--- src/rtl/helper_axis_pkg.sv ---
// Shared types and constants for the AXIS drainer helper: FSM state encoding
// and the 16-bit Galois LFSR that paces the stall pattern.
package helper_axis_pkg;

  typedef enum logic [1:0] {
    IDLE    = 2'd0,
    RUN     = 2'd1,
    DONE    = 2'd2,
    TIMEOUT = 2'd3
  } drain_state_t;

  localparam logic [15:0] LFSR16_MASK         = 16'hB400;
  localparam logic [15:0] LFSR16_DEFAULT_SEED = 16'hACE1;

  // One right-shifting Galois step; the feedback taps fold in when bit 0 falls out.
  function automatic logic [15:0] lfsr16_step(input logic [15:0] cur);
    return (cur >> 1) ^ (cur[0] ? LFSR16_MASK : 16'h0000);
  endfunction

endpackage

--- src/rtl/helper_lfsr16.sv ---
// 16-bit Galois LFSR that steps only when advance is high; a zero seed is
// swapped for the default so the register can never lock up.
module helper_lfsr16
  import helper_axis_pkg::*;
#(
  parameter logic [15:0] SEED = LFSR16_DEFAULT_SEED
) (
  input  logic        clk,
  input  logic        rst,
  input  logic        advance,
  output logic [15:0] state
);

  localparam logic [15:0] EFF_SEED = (SEED == 16'h0000) ? LFSR16_DEFAULT_SEED : SEED;

  always_ff @(posedge clk or negedge rst) begin
    if (!rst) begin
      state <= EFF_SEED;
    end else if (advance) begin
      state <= lfsr16_step(state);
    end
  end

endmodule

--- src/rtl/helper_axis_drainer.sv ---
// AXIS sink with pseudo-random ready stalls, transaction counter, completion flag
// and stall watchdog. Define HELPER_AXIS_DRAINER_LOG_EN for $info tracing.
//
// Handshake: a beat transfers on a rising edge where input_valid && input_ready;
// input_ready depends only on registered state, never on input_valid or enable,
// and the source is free to hold or change data while ready is low.
module helper_axis_drainer
  import helper_axis_pkg::*;
#(
  parameter int unsigned DATA_WIDTH      = 10,
  parameter int unsigned EXPECTED_COUNT  = 0,
  parameter int unsigned STALL_THRESHOLD = 0,
  parameter logic [15:0] STALL_SEED      = 16'hACE1,
  parameter int unsigned TIMEOUT_CYCLES  = 1024
) (
  input  logic                  clk,
  input  logic                  rst,
  input  logic                  enable,
  input  logic                  input_valid,
  input  logic [DATA_WIDTH-1:0] input_data,
  output logic                  input_ready,
  output logic [31:0]           count,
  output logic [DATA_WIDTH-1:0] last_data,
  output logic                  done,
  output logic                  timeout_err,
  output drain_state_t          state_dbg
);

  localparam logic [7:0]  STALL_TH = 8'(STALL_THRESHOLD);
  localparam logic [31:0] EXP_CNT  = 32'(EXPECTED_COUNT);
  localparam logic [31:0] TO_CYC   = 32'(TIMEOUT_CYCLES);

  drain_state_t state_q, state_d;
  logic [15:0]  lfsr;
  logic [31:0]  stall_q, stall_d;
  logic         running;
  logic         handshake;
  logic         completes;
  logic         stall_hit;

  assign running = (state_q == RUN);

  helper_lfsr16 #(
    .SEED (STALL_SEED)
  ) u_lfsr (
    .clk     (clk),
    .rst     (rst),
    .advance (running),
    .state   (lfsr)
  );

  assign input_ready = running && (lfsr[7:0] >= STALL_TH);
  assign handshake   = input_valid && input_ready;
  assign completes   = handshake && (EXP_CNT != 32'd0) && ((count + 32'd1) == EXP_CNT);

  // Stall counter value after this edge: any idle RUN cycle counts, ready low or not.
  always_comb begin
    stall_d = stall_q;
    if (!running || handshake) begin
      stall_d = '0;
    end else if (stall_q < TO_CYC) begin
      stall_d = stall_q + 32'd1;
    end
  end

  assign stall_hit = (TO_CYC != 32'd0) && running && !handshake && (stall_d == TO_CYC);

  always_comb begin
    state_d = state_q;
    case (state_q)
      IDLE: begin
        if (enable) state_d = RUN;
      end
      RUN: begin
        // A completing beat outranks both the watchdog and a pause request.
        if (completes) state_d = DONE;
        else if (stall_hit) state_d = TIMEOUT;
        else if (!enable) state_d = IDLE;
      end
      default: state_d = state_q;
    endcase
  end

  always_ff @(posedge clk or negedge rst) begin
    if (!rst) begin
      state_q   <= IDLE;
      stall_q   <= '0;
      count     <= '0;
      last_data <= '0;
    end else begin
      state_q <= state_d;
      stall_q <= stall_d;
      if (handshake) begin
        count     <= count + 32'd1;
        last_data <= input_data;
      end
    end
  end

  assign done        = (state_q == DONE);
  assign timeout_err = (state_q == TIMEOUT);
  assign state_dbg   = state_q;

`ifdef HELPER_AXIS_DRAINER_LOG_EN
  always @(posedge clk) begin
    if (rst) begin
      if (handshake) $info("drainer handshake count=%0d data=%0h", count + 32'd1, input_data);
      if (running && state_d == DONE) $info("drainer done after %0d beats", count + 32'd1);
      if (running && state_d == TIMEOUT) $info("drainer timeout after %0d stall cycles", stall_d);
    end
  end
`else
  // Silent build: no trace messages.
`endif

endmodule

--- config.mk ---
export PLATFORM = asap7
export DESIGN_NAME = helper_axis_drainer
export DESIGN_NICKNAME = d
export VERILOG_FILES = /design/src/rtl/helper_axis_pkg.sv /design/src/rtl/helper_lfsr16.sv /design/src/rtl/helper_axis_drainer.sv
export SDC_FILE = /design/constraint.sdc
export NUM_CORES = 1
export LEC_CHECK = 0
export BUFFER_PORTS_ARGS = -buffer_cell BUFx2_ASAP7_75t_R
export CAP_MARGIN = 20
export CORE_MARGIN = 1.5
export CORE_UTILIZATION = 55
export CORNER = BC
export CTS_CLUSTER_SIZE = 10
export DETAILED_ROUTE_END_ITERATION = 16
export PLACE_DENSITY = 0.79
export SETUP_SLACK_MARGIN = 10.0
export SLEW_MARGIN = 20
export SYNTH_ARGS = -nofsm -noshare
export SYNTH_HDL_FRONTEND = slang
export SYNTH_SLANG_ARGS = --single-unit
--- constraint.sdc ---
# times in ps, capacitances in fF
create_clock -name clk -period 491 [get_ports clk]
set_input_delay 49.1 -clock clk [delete_from_list [all_inputs] [get_ports clk]]
set_output_delay 49.1 -clock clk [all_outputs]
set_load 5 [all_outputs]
=== Word level (Yosys, flattened, before mapping) ===
Cells that the tools add are included.

* Bits in registers: 76
* Input bits: 14
* Output and inout bits: 47
* Logic and storage cells: 28

* $add $sub $neg: 2
* $lt $le $gt $ge: 1
* Equality and inequality tests: 6
* Multiplexer cells: 6
* Reduce and logical (&&, ||, !) cells: 9

{| class="wikitable"
|+ Operator list
! kind !! number
|-
| $add A32 B1 Y32 const B || 2
|-
| $mux W32 || 2
|-
| $eq A32 B11 Y1 const B || 1
|-
| $lt A32 B11 Y1 const B || 1
|-
| $mux W2 || 3
|-
| $eq A2 B2 Y1 const B || 2
|-
| $pmux W2 S2 || 1
|-
| $logic_and A1 B1 Y1 || 3
|-
| $ne A3 B2 Y1 const B || 1
|-
| $reduce_and A3 Y1 || 1
|-
| $eq A2 B1 Y1 const B || 1
|-
| $logic_not A1 Y1 || 2
|-
| $logic_not A2 Y1 || 1
|-
| $ne A2 B2 Y1 const B || 1
|-
| $reduce_bool A2 Y1 || 1
|-
| $logic_or A1 B1 Y1 || 1
|}

=== Depth between registers and ports, before layout ===
Gate-level depths: netlist of the first run.

* Depth in word-level cells: 8
* Depth in mapped cells: 8
* Depth with buffers taken out: 6

=== Worst setup path after synthesis of the first run ===
Ideal clock, no wire load.

* Path kind: reg-to-reg
* Start point: register count[9]
* End point: register count[30]
* Library setup time: 15.6 ps
* Data arrival time: 253.2 ps
* Required time: 475.4 ps
* Setup slack: 222.2 ps
* Cell stages (with the launch flop): 7
* Buffers on the path: 0
* Clock period less this slack: 268.8 ps
* Cells stage by stage: DFFASRHQNx1 OR5x1 OR4x1 OR5x1 OR5x1 OR5x1 XNOR2x1

* Word-level cells in the longest chain between the ends: 1

{| class="wikitable"
|+ Ends and longest elaborated chain
! item !! line !! source
|-
| from (decl) || helper_axis_drainer.sv:22 || <nowiki>output logic [31:0] count,</nowiki>
|-
| from (signal assigned) || helper_axis_drainer.sv:94 || <nowiki>count <= count + 32'd1;</nowiki>
|-
| $add A32 B1 Y32 || helper_axis_drainer.sv:94 ||
|}

No other way between the ends.
A chain may end at the register's enable or synchronous reset.

=== Worst setup path after layout of the first run ===
Same ends and word-level chain as after synthesis.

==> out/summary.txt, run 1 <==
Critical path type - register to register
GRT Overall Usage - 6.76%
Clk_skew - 3.87 ps
Synth top cells by count - DFFASRHQNx1 (76), INVx1 (53), NOR2x1 (37), XNOR2x2 (23), AND2x2 (19)
First-pass GRT wire length - 1.47 mm
Syn-to-layout area delta - 22.4%
Synthesized area - 52.2 um2
Hold Path Depth - 2
Die area - 162 um2
Share of the synthesized area in the top cell type - 55.1%
Placed inst area - 61.3 um2
CTS buffer count - 9
Int Power - 315 uW
Status - completed
Hold Path Class - input pin to register
Synth async-reset ratio - 100%
Initial Utilization - 56.9%
Crit path max fanout - 5
Slew @ Worst Pin - 193 ps
Post-route ant nets - 0
Pwr dens - 8050 mW/mm2
Synth top area cells - DFFASRHQNx1 (55%), XNOR2x2 (7.1%), NOR2x1 (6.2%)
WP data required - 525 ps
NetSw - 200 uW
Clock share of power - 27.1%
Sequential share of power - 43.7%
Yosys warnings - 1
Most frequent CP cell - OR5x1
Rel. slew slack - 39.7%
Crit. path cell count - 6
Final min period - 283 ps
Core area - 91.9 um2
Top-count cell post-synth - DFFASRHQNx1
Detailed-route via count - 3,345
Rows - 35
Postcts setup bufs - 0
Critical Path, Cell by Cell - OR5x1, OR4x1, OR5x1, OR5x1, OR5x1, XNOR2x1
Max frequency - 3530 MHz
Clock root cell - BUFx2
# setup viols final - 0
Max H-tree Level - 3
Setup TNS Final - 0 ps
CP top delay family - simple AND/OR/NAND/NOR gates
Detail Placement HPWL - 670 um
Vias per cell - 6.09
Die height - 12.7 um
Total power - 515 uW
Cell area after layout - 63.9 um2
CP arrival - 317 ps
Final Hold Violating Endpoints - 0
Sequential area share after synthesis - 55.1%
Peak VDD IR - 3120 uV
CP max-delay cell - DFFASRHQNx1
Buf/Inv on CP - 0
Slew Limit Fails - 0
Mapped Avg Cell Area - 0.158 um2
Total gr overflow - 0
Post-layout util - 69.6%
Flops & latches, synth - 76
Largest net degree at the start of global routing - 77
Buffers on Ports - 60
Die Wd - 12.7 um
Critical Path Sink Type - register
RePlAce Congestion - 0.537
Worst Setup Start Kind - register
Worst r2r path cells - 6
Unrepaired setup endpoints after global routing - false
Worst-Skew Late Latency - 47 ps
Fin crit share - 57.7%
Top_reg_cell synth - DFFASRHQNx1
Cells after Synth - 330
Total Wirelength - 887 um
Share of cells above drive strength 1 - 29.0%
Post-cts hold buffer count - 0
CP max stage delay - 55 ps
Internal reg-to-reg setup slack - 208 ps
Sw Share - 38.8%
Final net count - 488
Initial DRC count - 112
Clock-pin slew on the worst setup and hold paths - 28 ps
Yosys top cell by area - DFFASRHQNx1
Unique masters post-synth - 29
Drt pass-1 iters - 3
N_diodes - 0
P_leak - 0.0287 uW
IO Count - 61
Vias in the first global route - 3,106
Maxcap violations - 0
CTS-repair resized insts - 0
Combinational fraction of design power - 29.3%
Wirelength per Cell - 1.62 um
DRC - 0
Clk buf depth - 2
Clock Sinks - 76
CTS tree - built
==> flip-flops by register name, summed over array words and instances (netlist names) <==
name	flops
count	32
stall_q	32
last_data	10
state_dbg	2
==> power by group through the flow <==
stage / registers, uW / clock network [uW] / logic [uW]
after CTS: 225 / 140 / 148
after global placement: 229 / 0 / 147
after global routing: 227 / 147 / 157
after floorplan: 226 / 0 / 108
final: 225 / 139 / 151
after detailed placement: 230 / 0 / 148
==> cell type report <==
type	count	area (um2)
Clock buffer	11	1.06
Clock inverter	5	0.408
Fill cell	486	27.9
Inverter	54	2.38
Multi-Input combinational cell	191	20.4
Sequential cell	76	28.8
Tap cell	70	2.04
Tie cell	76	3.32
Timing Repair Buffer	66	5.50
==> through the flow <==
stage | instances | hold WS (ps) | setup slack (ps)
final | 549 | 11.0 | 208
after global routing | 549 | 8.06 | 202
after CTS | 543 | 10.7 | 209
after detailed placement | 527 | 39.8 | 214
after global placement | 527 | 39.1 | 216
after floorplan | 405 | 32.2 | 222
==> cells in the final DEF, fill, tap and decap left out, types with 2 or more instances in the layout <==
cell type    count
OR3x1           13
XNOR2x2         23
OR2x2            4
OR5x1           14
TIEHIx1         76
AO21x1          17
XOR2x2           2
AND4x1           7
INVx3            3
NAND2x1          6
OR4x1            7
OAI21x1         11
BUFx2           72
NAND3x1          2
NOR2x1          37
AND2x2          19
AOI21x1          2
INVx1           53
XNOR2x1          3
BUFx16f          2
AND3x1          14
OA21x2           4
DFFASRHQNx1     76
==> final timing paths <==
check                                      endpoint                  start
setup / recovery              count[30]$_DFFE_PN0P_   count[9]$_DFFE_PN0P_
min in group asynchronous     count[10]$_DFFE_PN0P_                    rst
setup reg to reg              count[30]$_DFFE_PN0P_   count[9]$_DFFE_PN0P_
hold reg to reg               stall_q[17]$_DFF_PN0_  stall_q[17]$_DFF_PN0_
max in group asynchronous     stall_q[31]$_DFF_PN0_                    rst
hold / removal             last_data[0]$_DFFE_PN0P_          input_data[0]
==> worst register-to-register path: cells and delay by family (launching register included) <==
kind / cells / stage delay [ps]
flops: 1 / 55
simple gates: 5 / 205
xor+xnor: 1 / 10
==> cell families (layout without fill, tap and decap cells) <==
group / Yosys count / in the layout / synth area share [%]
buffers and inverters: 62 / 136 / 5.69
AO/OA/AOI/OAI: 38 / 38 / 7.87
other: 1 / 76 / 0.0837
AND/OR/NAND/NOR: 125 / 125 / 22.5
XOR/XNOR: 28 / 28 / 8.68
flip-flops: 76 / 76 / 55.1
==> per-layer routing <==
metal  vias up  global-route usage (%)  wire, um
M1        1284                       -         -
M2        1843                    15.6       336
M3         186                    13.0       430
M4          32                    3.24       103
M5           0                    1.47        17
M6           0                       0         0
M7           -                       0         0
Note: power is estimated with default switching activity, not from simulation.
==> run 2: changes to the inputs <==
Clock period 491 ps to 280 ps, I/O delays scaled along.
==> run 2 against run 1 <==
Net effect: die area unchanged; clock power grew 96%; worst setup slack got worse by 190 ps; core utilization up 1.2 points; power up 82%; largest power group unchanged.
==> out/summary.txt, run 2 (synthesized netlist as in run 1, its figures left out) <==
Share of cells above drive strength 1 - 31.8% (+2.8 points)
Die Wd - 12.7 um (unchanged)
Hold Crit Start - input_data[1]
Clk buf depth - 2 (unchanged)
Critical Path Sink Type - register
Multi-input combinational cell area - 20.4 um2 (about the same)
Unrepaired setup endpoints after global routing - false
N_diodes - 0 (unchanged)
RR Endpoint - count[30]$_DFFE_PN0P_
Worst-Skew Late Latency - 47 ps (about the same)
Syn-to-layout area delta - 24.4%
Rel. slew slack - 60.3% (+21 points)
Post-route ant nets - 0 (unchanged)
CP arrival - 296 ps (-21 ps)
Worst reg2reg path startpoint - count[11]$_DFFE_PN0P_
First-pass GRT wire length - 1.53 mm (+3.7%)
Clk_skew - 4.73 ps (+0.856 ps)
Vias per cell - 6.14 (+0.79%)
Final min period - 263 ps (-19.7 ps)
CP max-delay cell - DFFASRHQNx1
Max H-tree Level - 3 (unchanged)
Sequential Area - 28.8 um2 (unchanged)
Initial DRC count - 71 (-37%)
GR Util M3 - 14.4% (+1.5 points)
Biggest registers after layout - count (32), stall_q (32), last_data (10)
M2 Usage GRT - 15.8% (+0.14 points)
Detailed-route via count - 3,482 (+4.1%)
WP data required - 313 ps (-212 ps)
Status - completed
Die height - 12.7 um (unchanged)
Total gr overflow - 0 (unchanged)
Slew @ Worst Pin - 127 ps (-66.0 ps)
Largest net degree at the start of global routing - 41 (-47%)
CTS tree - built
Vias in the first global route - 3,262 (+5.0%)
IO Count - 61 (unchanged)
Total power - 937 uW (+82%)
M4 Track Usage GR - 3.14% (-0.097 points)
Clock root cell - BUFx2
Fill cell total of the finished layout - 445 (-8.4%)
Hold Path Class - input pin to register
Wirelength per Cell - 1.63 um (+0.97%)
Detail Placement HPWL - 705 um (+5.3%)
Drt pass-1 iters - 4 (+1)
# setup viols final - 0 (unchanged)
Worst r2r path cells - 6 (unchanged)
Slew Limit Fails - 0 (unchanged)
Internal reg-to-reg setup slack - 17 ps (-191 ps)
Die area - 162 um2 (unchanged)
Final net count - 506 (+3.7%)
CTS buffer count - 9 (unchanged)
Pwr dens - 14,400 mW/mm2 (+79%)
Clock Sinks - 76 (unchanged)
CP startpoint - count[11]$_DFFE_PN0P_
Most frequent cells in the layout - BUFx2 (81), DFFASRHQNx1 (76), TIEHIx1 (76), INVx1 (53), NOR2x1 (37)
GRT Overall Usage - 7.14% (+0.38 points)
Worst Setup EP - count[30]$_DFFE_PN0P_
Critical Path, Cell by Cell - OR5x1, OR4x1, OR5x1, OR5x1, OR5x1, XNOR2x1
DRC - 0 (unchanged)
RePlAce Congestion - 0.522 (-2.8%)
Core area - 91.9 um2 (unchanged)
Maxcap violations - 0 (unchanged)
Crit path max fanout - 4 (-1)
Clock-pin slew on the worst setup and hold paths - 28 ps (about the same)
Peak VDD IR - 4880 uV (+57%)
Buffers on Ports - 60 (unchanged)
Fin crit share - 94.1% (+36 points)
Initial Utilization - 56.9% (unchanged)
P_leak - 0.0297 uW (+3.7%)
Setup TNS Final - 0 ps (unchanged)
Max frequency - 3800 MHz (+7.5%)
CP max stage delay - 49 ps (-6 ps)
Critical path type - register to register
Most frequent CP cell - OR5x1
Rows - 35 (unchanged)
GR peak layer - M2
Commonest non-fill, non-tap cell in the layout - BUFx2
Total Wirelength - 925 um (+4.3%)
Worst Setup Start Kind - register
Final Hold Violating Endpoints - 0 (unchanged)
## run 2: cell count changes in the layout (fill, tap and decap cells not counted), sizes merged
cell	delta
INV	-3
BUF	+21
## run 2: routing by layer
metal / wire length (um) / up-vias
M1: - / 1320
M2: 335 / 1919
M3: 468 / 208
M4: 106 / 35
M5: 15 / 0
M6: 0 / 0
M7: 0 / -
## run 2: stage by stage
step | hold WS, ps | cells | setup slack, ps | area (um2) | util (%)
global route | 0.0221 | 567 | 12.1 | 65.0 | 70.8
CTS | 0.352 | 564 | 10.3 | 64.7 | 70.5
detailed placement | 39.3 | 538 | 11.3 | 62.3 | 67.8
global placement | 39.7 | 538 | 13.8 | 62.3 | 67.8
floorplan | 11.1 | 405 | 11.2 | 55.5 | -
finish | 2.18 | 567 | 16.6 | 65.0 | 70.8
## run 2: final cells by class
class	instances	share of cell area, %
clock buffer	14	2.38
sequential	76	44.3
inverter	54	3.66
tap	70	3.14
timing repair buffer	84	9.71
tie	76	5.11
clock inverter	2	0.247
multi-input combinational	191	31.4
## run 2: worst min-delay path by stage
stage                                          end  slack (ps)  cells after the start
final                     last_data[1]$_DFFE_PN0P_           2                      3
after global routing      last_data[4]$_DFFE_PN0P_        0.02                      3
after CTS                 last_data[1]$_DFFE_PN0P_         0.4                      1
after detailed placement     stall_q[17]$_DFF_PN0_          39                      1
after global placement       stall_q[17]$_DFF_PN0_          40                      1
after floorplan               count[0]$_DFFE_PN0P_          11                      0
## run 2: what timing repair did
action | 4_1_cts | 5_1_grt
endpoints found under the setup margin | 2 | 4
hold endpoints to repair | 10 | 1
setup buffers | 0 | 2
hold buffers | 10 | 1
resized for setup | 0 | 1
gates cloned | 0 | 0
pin swaps | 1 | 2
## run 2: where the power goes
part,internal [uW],leakage [uW],switching [uW]
Sequential,344,0.00837,46.1
Combinational,118,0.0200,158
Clock,132,0.00131,140
## run 2: critical path: cells and delay by family (launching register included)
family / cells / cell delay [ps]
XOR/XNOR: 1 / 10
AND/OR/NAND/NOR: 5 / 189
flip-flops: 1 / 49
